## src/rtl/note_dispenser.sv

```systemverilog
// Note dispenser: turns a requested amount into one pulse per 5000, 2000 and 1000 note.
// A greedy plan runs first, one subtraction per cycle, limited by the latched stock counts.
// The planned notes are then emitted 5000s first, then 2000s, then 1000s.
//
// Optional feature: define DISPENSE_ABORT_EN to add the `abort` input. An abort during
// PLAN, EMIT_HI or EMIT_LO ends the request through ERR. Notes already emitted stay counted.
//
// Ports:
//   clk, rst          rising-edge clock; asynchronous active-low reset
//   start             request strobe, sampled only in IDLE
//   abort             (DISPENSE_ABORT_EN only) cancels the running request
//   amount            requested value, latched on an accepted start
//   stock_5000/2000/1000  available notes, latched on an accepted start
//   pulse5000/2000/1000   note pulses, PULSE_HI cycles high with PULSE_LO cycles low between
//   n_5000/2000/1000  notes emitted in the current or last request
//   busy              high in every state except IDLE
//   done / error      one-cycle completion / failure pulses
module note_dispenser #(
  parameter int unsigned PULSE_HI = 2,
  parameter int unsigned PULSE_LO = 2
) (
  input  logic        clk,
  input  logic        rst,
  input  logic        start,
`ifdef DISPENSE_ABORT_EN
  input  logic        abort,
`endif
  input  logic [18:0] amount,
  input  logic [6:0]  stock_5000,
  input  logic [7:0]  stock_2000,
  input  logic [8:0]  stock_1000,
  output logic        pulse5000,
  output logic        pulse2000,
  output logic        pulse1000,
  output logic [6:0]  n_5000,
  output logic [7:0]  n_2000,
  output logic [8:0]  n_1000,
  output logic        busy,
  output logic        done,
  output logic        error
);

  localparam int unsigned CntMax = (PULSE_HI > PULSE_LO) ? PULSE_HI : PULSE_LO;
  localparam int unsigned CntW   = (CntMax > 1) ? $clog2(CntMax) : 1;
  localparam logic [CntW-1:0] HiLast = CntW'(PULSE_HI - 1);
  localparam logic [CntW-1:0] LoLast = CntW'(PULSE_LO - 1);

  typedef enum logic [2:0] {StIdle, StPlan, StEmitHi, StEmitLo, StFin, StErr} state_e;

  state_e          state_q, state_d;
  logic [18:0]     rem_q, rem_d;
  logic [6:0]      s5_q, s5_d, p5_q, p5_d, n5_q, n5_d;
  logic [7:0]      s2_q, s2_d, p2_q, p2_d, n2_q, n2_d;
  logic [8:0]      s1_q, s1_d, p1_q, p1_d, n1_q, n1_d;
  logic [CntW-1:0] cnt_q, cnt_d;
  logic            p5k_q, p2k_q, p1k_q, p5k_d, p2k_d, p1k_d;
  logic            busy_q, busy_d, done_q, done_d, error_q, error_d;

  // Denomination being emitted: first nonzero plan count, largest note first.
  logic sel5, sel2, any_p;
  assign sel5  = (p5_q != '0);
  assign sel2  = (p5_q == '0) && (p2_q != '0);
  assign any_p = (p5_q != '0) || (p2_q != '0) || (p1_q != '0);

  always_comb begin
    state_d = state_q;
    rem_d   = rem_q;
    s5_d    = s5_q;
    s2_d    = s2_q;
    s1_d    = s1_q;
    p5_d    = p5_q;
    p2_d    = p2_q;
    p1_d    = p1_q;
    n5_d    = n5_q;
    n2_d    = n2_q;
    n1_d    = n1_q;
    cnt_d   = cnt_q;

    case (state_q)
      StIdle: begin
        if (start) begin
          rem_d   = amount;
          s5_d    = stock_5000;
          s2_d    = stock_2000;
          s1_d    = stock_1000;
          p5_d    = '0;
          p2_d    = '0;
          p1_d    = '0;
          n5_d    = '0;
          n2_d    = '0;
          n1_d    = '0;
          state_d = StPlan;
        end
      end
      StPlan: begin
        // Each compare guards its subtraction, so rem never underflows.
        if (rem_q >= 19'd5000 && p5_q < s5_q) begin
          rem_d = rem_q - 19'd5000;
          p5_d  = p5_q + 7'd1;
        end else if (rem_q >= 19'd2000 && p2_q < s2_q) begin
          rem_d = rem_q - 19'd2000;
          p2_d  = p2_q + 8'd1;
        end else if (rem_q >= 19'd1000 && p1_q < s1_q) begin
          rem_d = rem_q - 19'd1000;
          p1_d  = p1_q + 9'd1;
        end else if (rem_q == '0) begin
          cnt_d   = '0;
          state_d = any_p ? StEmitHi : StFin;
        end else begin
          state_d = StErr;
        end
      end
      StEmitHi: begin
        if (cnt_q == '0) begin
          if (sel5)      n5_d = n5_q + 7'd1;
          else if (sel2) n2_d = n2_q + 8'd1;
          else           n1_d = n1_q + 9'd1;
        end
        if (cnt_q == HiLast) begin
          if (sel5)      p5_d = p5_q - 7'd1;
          else if (sel2) p2_d = p2_q - 8'd1;
          else           p1_d = p1_q - 9'd1;
          cnt_d   = '0;
          state_d = StEmitLo;
        end else begin
          cnt_d = cnt_q + CntW'(1);
        end
      end
      StEmitLo: begin
        if (cnt_q == LoLast) begin
          cnt_d   = '0;
          state_d = any_p ? StEmitHi : StFin;
        end else begin
          cnt_d = cnt_q + CntW'(1);
        end
      end
      StFin:   state_d = StIdle;
      StErr:   state_d = StIdle;
      default: state_d = StIdle;
    endcase

`ifdef DISPENSE_ABORT_EN
    // Abort wins over this cycle's work; only notes already counted are kept.
    if (abort && (state_q == StPlan || state_q == StEmitHi || state_q == StEmitLo)) begin
      state_d = StErr;
      rem_d   = rem_q;
      p5_d    = p5_q;
      p2_d    = p2_q;
      p1_d    = p1_q;
      n5_d    = n5_q;
      n2_d    = n2_q;
      n1_d    = n1_q;
      cnt_d   = '0;
    end
`endif

    // Outputs are registered from the next state so they line up with it.
    busy_d  = (state_d != StIdle);
    done_d  = (state_d == StFin);
    error_d = (state_d == StErr);
    p5k_d   = (state_d == StEmitHi) && (p5_d != '0);
    p2k_d   = (state_d == StEmitHi) && (p5_d == '0) && (p2_d != '0);
    p1k_d   = (state_d == StEmitHi) && (p5_d == '0) && (p2_d == '0) && (p1_d != '0);
  end

  always_ff @(posedge clk or negedge rst) begin
    if (!rst) begin
      state_q <= StIdle;
      rem_q   <= '0;
      s5_q    <= '0;
      s2_q    <= '0;
      s1_q    <= '0;
      p5_q    <= '0;
      p2_q    <= '0;
      p1_q    <= '0;
      n5_q    <= '0;
      n2_q    <= '0;
      n1_q    <= '0;
      cnt_q   <= '0;
      p5k_q   <= 1'b0;
      p2k_q   <= 1'b0;
      p1k_q   <= 1'b0;
      busy_q  <= 1'b0;
      done_q  <= 1'b0;
      error_q <= 1'b0;
    end else begin
      state_q <= state_d;
      rem_q   <= rem_d;
      s5_q    <= s5_d;
      s2_q    <= s2_d;
      s1_q    <= s1_d;
      p5_q    <= p5_d;
      p2_q    <= p2_d;
      p1_q    <= p1_d;
      n5_q    <= n5_d;
      n2_q    <= n2_d;
      n1_q    <= n1_d;
      cnt_q   <= cnt_d;
      p5k_q   <= p5k_d;
      p2k_q   <= p2k_d;
      p1k_q   <= p1k_d;
      busy_q  <= busy_d;
      done_q  <= done_d;
      error_q <= error_d;
    end
  end

  assign pulse5000 = p5k_q;
  assign pulse2000 = p2k_q;
  assign pulse1000 = p1k_q;
  assign n_5000    = n5_q;
  assign n_2000    = n2_q;
  assign n_1000    = n1_q;
  assign busy      = busy_q;
  assign done      = done_q;
  assign error     = error_q;

endmodule

```

## config.mk

```make
export PLATFORM = ihp-sg13g2
export DESIGN_NAME = note_dispenser
export DESIGN_NICKNAME = d
export VERILOG_FILES = /design/src/rtl/note_dispenser.sv
export SDC_FILE = /design/constraint.sdc
export NUM_CORES = 1
export LEC_CHECK = 0
export ABC_AREA = 1
export BUFFER_PORTS_ARGS = -buffer_cell sg13g2_buf_2
export CELL_PAD_IN_SITES_DETAIL_PLACEMENT = 2
export CELL_PAD_IN_SITES_GLOBAL_PLACEMENT = 2
export CORE_ASPECT_RATIO = 0.7
export CORE_UTILIZATION = 40
export DETAILED_ROUTE_END_ITERATION = 12
export PLACE_DENSITY = 0.9
export SKIP_LAST_GASP = 1
export SLEW_MARGIN = 20
export SYNTH_ARGS = -nofsm -noshare
export SYNTH_HDL_FRONTEND = slang
export SYNTH_SLANG_ARGS = --single-unit
```

## constraint.sdc

```tcl
create_clock -name clk -period 4.7 [get_ports clk]
set_input_delay 1.41 -clock clk [delete_from_list [all_inputs] [get_ports clk]]
set_output_delay 1.41 -clock clk [all_outputs]
set_load 0.02 [all_outputs]
```

# Yosys cells after proc, flatten, opt, wreduce, memory -nomap -nowiden
# Cells that the tools add are included.
# totals
input_bits	46
elab_cells	141
ff_bits	101
# classes
addsub	13
n_lt_le_gt_ge	6
muxes	54
n_eq_ne	17
reduce_logical	33
# ops
op	n
9-bit 2-to-1 mux	11
8-bit 2-to-1 mux	10
19-bit 2-to-1 mux	4
7-bit 2-to-1 mux	7
19-bit one-hot mux with 2 select lines	1
9-bit one-hot mux with 3 select lines	1
3-bit 2-to-1 mux	8
8-bit one-hot mux with 3 select lines	1
7-bit one-hot mux with 3 select lines	1
2-bit inequality test (second input constant)	10
19-bit by 10-bit >= comparator with 1-bit output (second input constant)	1
19-bit by 11-bit >= comparator with 1-bit output (second input constant)	1
19-bit by 13-bit >= comparator with 1-bit output (second input constant)	1
19-bit zero test	1
19-bit by 10-bit subtractor with 19-bit output (second input constant)	1
19-bit by 11-bit subtractor with 19-bit output (second input constant)	1
19-bit by 13-bit subtractor with 19-bit output (second input constant)	1
9-bit by 1-bit adder with 9-bit output (second input constant)	2
9-bit one-hot mux with 2 select lines	1
9-bit nonzero test	2
8-bit by 1-bit adder with 8-bit output (second input constant)	2
8-bit one-hot mux with 2 select lines	1
8-bit nonzero test	2
5-bit AND reduction	3
other kinds (28)	49

# Logic depth before layout (Yosys ltp)
# Gate-level depths: netlist of the first run.
# depth
depth_word	13
mapped_depth	25
depth_no_buf	23

# Least setup slack after synthesis of the first run
# No wires, ideal clock.
# synth_path
kind	input-to-reg
startpoint	input port start
endpoint	register n1_q[8], in the netlist n_1000[8]
setup_ns	0.130
setup_slack_ns	1.796
n_path_buf	1
cell_stages	24
required_time_ns	4.570
arrival_ns	2.775
cell_sequence	inv_1 > nor2_1 > nand2_1 > buf_1 > inv_1 > a21oi_1 > a21oi_1 > and2_1 > nand2_1 > inv_1 > nand2_1 > inv_2 > nand2_1 > inv_2 > nand2_1 > inv_2 > nand2_1 > inv_2 > nand2_2 > inv_2 > nand2_1 > inv_1 > nor2_1 > nor3_1
# synth_between
elab_chain_cells	2
# synth_rtl
element	line_no	rtl
start, declared	24	input logic start,
2-bit inequality test (no line)	n/a	
5-bit AND reduction (no line)	n/a	
end signal, assigned	197	n1_q <= n1_d;
end, declared	54	logic [8:0] s1_q, s1_d, p1_q, p1_d, n1_q, n1_d;
# Every way passes these cells.
# A chain may end at the register's enable or synchronous reset.

# Worst setup path after layout of the first run
# Ends and elaborated chain as after synthesis.

==> flow_metrics.py, run 1 <==
metrics = {
    "place": {
        "placedInstanceArea_um2": 12000,
        "hpwl_mm": 21.9,
        "port_buffers": 75,
        "place_congestion": 0.459,
    },
    "clocking": {
        "cts_buffer_depth": 2,
        "postCtsSetupBuffers": 0,
        "cts_made_buffers": 17,
        "cts_sinks": 101,
        "clkTransAtPathRegs_ns": 0.03,
        "cts_resized": 0,
        "cts_tree": "built",
        "hold_buffers": 0,
        "clkLatencyLatePin_ns": 0.30,
        "cts_root_buffer": "buf_8",
        "htreeDepth": 4,
    },
    "layout": {
        "drive_gt1_share_pct": 14.8,
        "syn2layout_area_growth_pct": 12.8,
        "regArea_um2": 4950,
        "final_util_pct": 47.0,
        "num-fill-cells": 1845,
        "nets": 989,
        "final_area_um2": 12900,
        "diodes": 0,
        "multi_input_area_um2": 5440,
    },
    "synth": {
        "synth_largest_area_cell": "dfrbpq_1",
        "syn_area_um2": 11400,
        "ys_warn_count": 1,
        "netlist.area_leader.share_pct": 43.5,
        "ys_seq_elements": 101,
        "ys.flop_type": "dfrbpq_1",
        "synthesis.nets": 885,
        "syn_avg_cell_area_um2": 13.6,
        "yosysUniqueCellTypes": 32,
        "synthTopCellsByArea": "dfrbpq_1 (43%), nand2_1 (8.1%), nor2_1 (6.9%), inv_1 (4.4%), o21ai_1 (4.3%)",
        "synthCells": 839,
        "synth-seq-area-share_pct": 43.5,
    },
    "timing": {
        "fin_crit_sh_pct": 65.6,
        "fanout_violations": 1,
        "slew_violations": 0,
        "hold_viol": 0,
        "max_freq_mhz": 324,
        "worstMarginPinSlew_ns": 0.416,
        "period_minus_slack_ns": 3.08,
        "rsz0062_at_grt": "no",
        "hold_ws_ns": 0.312,
        "skew_ns": 0.00554,
        "timing.setup.tns_ns": 0,
        "setup_viol": 0,
        "relSlewSlack_pct": 83.4,
    },
    "floorplanning": {
        "die-height_um": 176,
        "rows": 36,
        "core_area_um2": 27400,
        "dieArea_um2": 41700,
        "n_tap_cell": 0,
        "start_util_pct": 41.6,
        "ioPinCount": 76,
        "die_w_um": 237,
    },
    "worst_setup_path": {
        "r2r_setup_slack_ns": 1.84,
        "startpoint": "start",
        "cp-end-kind": "flop",
        "arrival_ns": 3.26,
        "critPathKind": "in -> reg",
        "crit_required_ns": 4.87,
        "r2r-end": "rem_q[17]",
        "crit_path_start_kind": "input pin",
        "r2r.worst_path.cells": 17,
        "reg2reg_from": "rem_q[4]",
        "cp-endpoint": "n_1000[8]",
        "critPathMaxFanout": 8,
    },
    "pwr": {
        "finalPower_mw": 3.83,
        "ir_worst_vdd_mv": 4.49,
        "p_leak_nw": 951,
        "p_per_area_nw_per_um2": 298,
    },
    "grt": {
        "grt_overflow": 0,
        "grt_pass1_wl_mm": 45.8,
        "grt_pass1_vias": 6612,
        "grt_antenna_before_repair": 0,
        "grt_util_all_layers_pct": 9.27,
        "grt_max_degree": 17,
    },
    "run_status": {
        "status": "finished with violations",
        "violations": "max-fanout violations",
    },
    "route": {
        "first_pass_iters": 4,
        "via_per_inst": 6.22,
        "drc_errors": 0,
        "num_vias": 5921,
        "wl_mm": 28.6,
        "wl_per_cell_um": 30.0,
        "ant_nets": 0,
        "drt-initial-drc-count": 291,
    },
    "min_path": {
        "hp-class": "reg -> reg",
    },
    "job": {
        "maxCapViolCount": 0,
    },
}
-- metrics by stage --
stage               setup WS (ns)  instances
global route                 1.34        952
finish                       1.62        952
floorplan                    1.80        839
global placement             1.55        924
CTS                          1.63        952
detailed placement           1.36        924
-- how the worst min path moves through the flow --
stage / start / endpoint / slack, ns / cells past startpoint
after floorplan: state_q[2] / busy / 0.27 / 1
after global placement: rem_q[2] / rem_q[2] / 0.30 / 2
after detailed placement: rem_q[1] / rem_q[1] / 0.30 / 2
after CTS: s1_q[4] / s1_q[4] / 0.32 / 2
after global routing: s1_q[0] / s1_q[0] / 0.34 / 1
final: s2_q[5] / s2_q[5] / 0.31 / 2
-- logic make-up after synthesis --
| group | after synthesis | share of synthesized area, % |
|---|---|---|
| AND/OR/NAND/NOR | 404 | 29.6 |
| flip-flops | 101 | 43.5 |
| buffers and inverters | 147 | 8.83 |
| multiplexers | 14 | 2.23 |
| AO/OA/AOI/OAI | 151 | 13.1 |
| XOR/XNOR | 22 | 2.80 |
-- layout by cell type (no fill, tap or decap), drive strengths merged, types with 8 or more instances in the layout --
master | netlist | routed
a22oi | 43 | 43
nor3 | 38 | 38
inv | 110 | 121
nor2 | 117 | 117
mux2 | 14 | 14
nand4 | 8 | 8
xnor2 | 21 | 21
a21o | 8 | 8
nor2b | 20 | 20
a21oi | 44 | 44
nand3 | 52 | 52
dfrbpq | 101 | 101
o21ai | 54 | 54
nand2b | 21 | 21
nand2 | 140 | 140
buf | 37 | 139
-- worst max-delay path, stage by stage --
cell	delay, ns
buf_2	0.06
inv_1	0.04
nor2_1	0.07
nand2_1	0.17
inv_1	0.21
a21oi_1	0.11
a21oi_1	0.13
and2_1	0.15
nand2_1	0.07
inv_1	0.07
nand2_1	0.07
inv_2	0.05
nand2_1	0.07
inv_2	0.05
nand2_1	0.06
inv_2	0.04
nand2_1	0.06
inv_2	0.05
nand2_2	0.05
inv_2	0.04
nand2_1	0.06
inv_1	0.06
nor2_1	0.05
nor3_1	0.07
-- power breakdown --
part | internal [mW] | switching, mW
combinational | 0.476 | 0.802
clock | 0.517 | 0.277
sequential | 1.58 | 0.179
-- cells in the mapped netlist (9+ instances only) --
| master | n |
|---|---|
| nor3_1 | 31 |
| nor2_2 | 9 |
| nor2b_1 | 19 |
| a21oi_1 | 43 |
| mux2_1 | 14 |
| nand2_1 | 127 |
| dfrbpq_1 | 101 |
| nand2_2 | 13 |
| o21ai_1 | 54 |
| xnor2_1 | 21 |
| a22oi_1 | 43 |
| nor2_1 | 108 |
| nand2b_1 | 21 |
| buf_1 | 23 |
| inv_1 | 93 |
| inv_2 | 15 |
| nand3_1 | 52 |
-- layer usage --
layer / up-vias / global-route usage, % / wire length [um]
Metal1: 3033 / - / -
Metal2: 2821 / 22.3 / 15500
Metal3: 67 / 15.3 / 12800
Metal4: 0 / 0.187 / 345
Metal5: - / 0 / 0
-- state kept, by name, indices dropped and copies added (netlist names), 3 cells and up --
register and count:
p5_q 7, n_5000 7, s5_q 7, n_1000 9, p1_q 9, n_2000 8
s2_q 8, state_q 3, s1_q 9, p2_q 8, rem_q 19
-- layout make-up --
class,instances,share of cell area (%)
repair buffers,122,7.95
inverters,110,4.96
flip-flops and latches,101,38.5
multi-input cells,591,42.3
clock buffers,17,5.83
clock inverters,11,0.466
Power figures use the tool's default switching activity.
==> run 2, diff against run 1 <==
- CORE_UTILIZATION: 40 -> 34
- PLACE_DENSITY: 0.9 -> 0.81
- clock period: 4.7 -> 2.5 ns (I/O delays scaled with it)
==> flow_metrics.py, run 2 (synthesis results as in run 1) <==
metrics = {
    "timing": {
        "slew_violations": 0,
        "skew_ns": 0.00671,
        "fanout_violations": 1,
        "worstMarginPinSlew_ns": 0.293,
        "hold_ws_ns": 0.306,
        "fin_crit_sh_pct": 90.9,
        "rsz0062_at_grt": "yes",
        "hold_viol": 0,
        "setup_viol": 0,
        "max_freq_mhz": 440,
        "period_minus_slack_ns": 2.27,
        "relSlewSlack_pct": 88.3,
    },
    "place": {
        "port_buffers": 75,
        "place_congestion": 0.463,
        "hpwl_mm": 22.0,
    },
    "worst_setup_path": {
        "cp-end-kind": "flop",
        "reg2reg_from": "rem_q[4]",
        "critPathMaxFanout": 6,
        "startpoint": "rem_q[4]",
        "arrival_ns": 2.46,
        "crit_required_ns": 2.69,
        "crit_path_start_kind": "flop",
        "critPathKind": "reg -> reg",
    },
    "grt": {
        "grt_pass1_vias": 6568,
        "grt_antenna_before_repair": 0,
        "grt_pass1_wl_mm": 44.2,
        "grt_max_degree": 17,
        "grt_overflow": 0,
        "grt_util_all_layers_pct": 7.86,
    },
    "floorplanning": {
        "core_area_um2": 33000,
        "start_util_pct": 34.5,
        "ioPinCount": 76,
        "dieArea_um2": 47700,
        "die-height_um": 188,
        "n_tap_cell": 0,
        "die_w_um": 254,
        "rows": 40,
    },
    "layout": {
        "nets": 1017,
        "final_common_cell": "nand2_1",
        "largest_register_ffs": 19,
        "drive_gt1_share_pct": 16.3,
        "syn2layout_area_growth_pct": 15.1,
        "diodes": 0,
        "top_register": "rem_q",
        "most-common-layout-cells": "nand2_1 (126), nor2_1 (105), inv_1 (101), dfrbpq_1 (96), buf_2 (80)",
        "final_util_pct": 39.7,
    },
    "route": {
        "wl_mm": 28.4,
        "first_pass_iters": 4,
        "drc_errors": 0,
        "wl_per_cell_um": 29.0,
        "drt-initial-drc-count": 220,
        "num_vias": 5929,
        "via_per_inst": 6.05,
        "ant_nets": 0,
    },
    "run_status": {
        "status": "finished with violations",
        "violations": "max-fanout violations",
    },
    "clocking": {
        "cts_sinks": 101,
        "clkTransAtPathRegs_ns": 0.03,
        "cts_made_buffers": 17,
        "cts_tree": "built",
        "htreeDepth": 4,
        "clkLatencyLatePin_ns": 0.31,
        "cts_root_buffer": "buf_8",
        "hold_buffers": 0,
        "cts_buffer_depth": 2,
    },
    "pwr": {
        "p_per_area_nw_per_um2": 556,
        "ir_worst_vdd_mv": 14.2,
        "p_leak_nw": 1290,
    },
    "min_path": {
        "min-delay-start": "s5_q[4]",
        "hp-class": "reg -> reg",
    },
    "job": {
        "maxCapViolCount": 0,
    },
}
run 2: cell types whose count changed in the layout (fill, tap and decap cells not counted), moves of 5 or more:
cell and change:
buf_1 +22, buf_2 +5, dfrbpq_2 +5, dfrbpq_1 -5
run 2: area by class of cell:
type                            instances  area [um^2]
Inverter                              110          642
Sequential cell                       101         4960
Fill cell                            2292        19900
Clock buffer                           17          749
Multi-Input combinational cell        591         5460
Clock inverter                         11         59.9
Timing Repair Buffer                  150         1240
run 2: path summary, 6_finish.rpt:
kind                                  end  slack, ns  depth (start not counted)
max in group asynchronous        rem_q[6]       1.16                          4
worst max-delay path            pulse1000       0.23                         22
worst min-delay path              s5_q[4]       0.31                          2
worst max register to register  pulse1000       0.23                         22
worst min register to register    s5_q[4]       0.31                          2
min in group asynchronous       n_2000[2]       0.91                          2
run 2: through the flow:
stage | instances | setup TNS (ns) | setup slack [ns] | instance area (um^2) | power (mW)
3_3_place_gp | 942 | 0 | 0.220 | 12200 | 5.60
6_report | 980 | 0 | 0.226 | 13100 | 7.29
3_5_place_dp | 942 | 0 | 0.0755 | 12200 | 5.71
5_1_grt | 980 | -0.0353 | -0.0353 | 13100 | 7.76
2_1_floorplan | 839 | 0 | 0.256 | 11400 | 5.03
4_1_cts | 970 | 0 | 0.163 | 13000 | 7.26
run 2: where the power goes:
group / total [mW] / switching, mW / internal (mW)
logic: 2.45 / 1.49 / 0.959
registers: 3.33 / 0.349 / 2.98
clock network: 1.50 / 0.527 / 0.972
run 2: what timing repair did:
item                       in CTS  in global routing
setup buffers                   0                 10
setup endpoints to repair       0                  4
resized for setup               0                 15
run 2: layer usage:
metal | routed length (um) | global-route usage (%) | vias up
Metal1 | - | - | 3099
Metal2 | 15100 | 18.7 | 2798
Metal3 | 13100 | 13.3 | 32
Metal4 | 209 | 0 | 0
Metal5 | 0 | 0 | -
run 2: critical path: stages (launching register included):
cell,delay (ns)
dfrbpq_1,0.22
nor3_2,0.17
nand2_2,0.08
nand3_1,0.09
nand2_2,0.10
nand2_2,0.06
nand2b_1,0.07
nand3_1,0.09
buf_4,0.14
nand3_1,0.13
nor2_2,0.11
nand3_1,0.18
buf_1,0.11
nand2_1,0.04
nor2b_1,0.05
nor2b_1,0.08
nand2_1,0.06
nor2_1,0.06
nand2_1,0.05
nor2_1,0.07
nand2_1,0.07
nor3_2,0.09
nor2b_1,0.05
==> run 3, diff against run 2 <==
- REMOVE_ABC_BUFFERS: default -> 1
==> flow_metrics.py, run 3 (synthesis results as in run 1) <==
metrics = {
    "worst_setup_path": {
        "crit_required_ns": 2.68,
        "crit_top_cell": "nand2_1",
        "critPathMaxFanout": 5,
        "crit_family": "simple AND/OR/NAND/NOR gates",
        "crit_path_start_kind": "flop",
        "cp-end-kind": "flop",
        "worstPathCellList": "nor2_1, nor3_2, nand3_1, nand4_1, buf_2, nand2_1, nor2_2, nand4_1, buf_4, nor3_2, nand3_1, buf_2, nand2_1, nor2_1, nor2b_1, nand2_1, nor2_1, nand2_1, nor3_2, nor2b_1",
        "critPathKind": "reg -> reg",
        "slowest_stage": "dfrbpq_2",
        "crit_path_max_incr_delay_ns": 0.22,
        "critPathBufInv": 3,
        "arrival_ns": 2.53,
    },
    "timing": {
        "fin_crit_sh_pct": 94.1,
        "setup_viol": 0,
        "max_freq_mhz": 425,
        "hold_ws_ns": 0.308,
        "slew_violations": 0,
        "skew_ns": 0.00945,
        "hold_viol": 0,
        "worstMarginPinSlew_ns": 0.294,
        "period_minus_slack_ns": 2.35,
        "fanout_violations": 1,
        "rsz0062_at_grt": "yes",
        "timing.setup.tns_ns": 0,
        "relSlewSlack_pct": 88.3,
    },
    "floorplanning": {
        "core_area_um2": 33000,
        "ioPinCount": 76,
        "dieArea_um2": 47700,
        "n_tap_cell": 0,
        "die-height_um": 188,
        "die_w_um": 254,
        "rows": 40,
        "start_util_pct": 34.5,
    },
    "run_status": {
        "violations": "max-fanout violations",
        "status": "finished with violations",
    },
    "grt": {
        "grt_max_degree": 17,
        "grt_antenna_before_repair": 0,
        "grt_pass1_wl_mm": 44.4,
        "grt_util_all_layers_pct": 7.90,
        "grt_overflow": 0,
        "grt_pass1_vias": 6748,
    },
    "route": {
        "drc_errors": 0,
        "ant_nets": 0,
        "drt-initial-drc-count": 245,
        "first_pass_iters": 4,
        "wl_per_cell_um": 28.9,
        "wl_mm": 28.7,
        "via_per_inst": 6.01,
        "num_vias": 5971,
    },
    "place": {
        "dp_cells": 947,
        "hpwl_mm": 22.8,
        "port_buffers": 75,
        "place_congestion": 0.476,
    },
    "pwr": {
        "p_per_area_nw_per_um2": 552,
        "p_leak_nw": 1280,
        "ir_worst_vdd_mv": 14.5,
        "finalPower_mw": 7.31,
    },
    "layout": {
        "most-common-layout-cells": "nand2_1 (126), nor2_1 (104), inv_1 (100), dfrbpq_1 (93), buf_2 (83)",
        "final_common_cell": "nand2_1",
        "top_register": "rem_q",
        "syn2layout_area_growth_pct": 16.3,
        "fin_cells": 994,
        "nets": 1031,
        "largest_register_ffs": 19,
        "drive_gt1_share_pct": 17.1,
        "diodes": 0,
    },
    "clocking": {
        "cts_sinks": 101,
        "cts_tree": "built",
        "cts_made_buffers": 17,
        "cts_buffer_depth": 2,
        "cts_root_buffer": "buf_8",
        "clkTransAtPathRegs_ns": 0.03,
        "clkLatencyLatePin_ns": 0.31,
        "htreeDepth": 4,
    },
    "job": {
        "maxCapViolCount": 0,
    },
    "min_path": {
        "hp-class": "reg -> reg",
    },
}
run 3: final cells by class:
cell class | instances | area (um^2)
clock buffers | 17 | 749
clock inverters | 11 | 59.9
fillers | 2306 | 19800
inverters | 110 | 644
multi-input cells | 591 | 5460
flip-flops and latches | 101 | 4960
repair buffers | 164 | 1360
run 3: per-stage QoR:
stage	cell area, um^2	utilization [%]	setup WS, ns
after floorplan	11000	-	-0.816
after global placement	12200	37.1	0.0730
after detailed placement	12200	37.1	0.0647
after CTS	13100	39.5	0.0747
after global routing	13200	40.1	-0.0811
final	13200	40.1	0.146
run 3: power by group:
part	switching [mW]	total (mW)	internal, mW
registers	0.338	3.32	2.98
clock network	0.521	1.49	0.972
logic	1.53	2.50	0.968
run 3: final timing paths:
kind	end	from	slack [ns]	depth (start not counted)
worst max-delay path	pulse1000	rem_q[4]	0.15	20
min in group asynchronous	n_2000[7]	rst	0.83	2
worst max register to register	pulse1000	rem_q[4]	0.15	20
worst min register to register	s2_q[5]	s2_q[5]	0.31	2
max in group asynchronous	rem_q[8]	rst	1.21	4
worst min-delay path	s2_q[5]	s2_q[5]	0.31	2
run 3: timing repair:
item,CTS,global route
setup buffers,0,19
hold buffers,0,0
gates resized for setup,1,20
pin swaps,0,13
endpoints found under the setup margin,1,3
run 3: tightest hold or removal path, cell delays in order (launching register included):
cell,delay (ns)
dfrbpq_1,0.18
inv_1,0.05
a21oi_1,0.05
run 3: routing by layer:
layer / vias to the layer above / routed length (um) / GRT usage, %
Metal1: 3128 / - / -
Metal2: 2807 / 14900 / 18.0
Metal3: 36 / 13700 / 13.9
Metal4: 0 / 198 / 0.0273
Metal5: - / 0 / 0
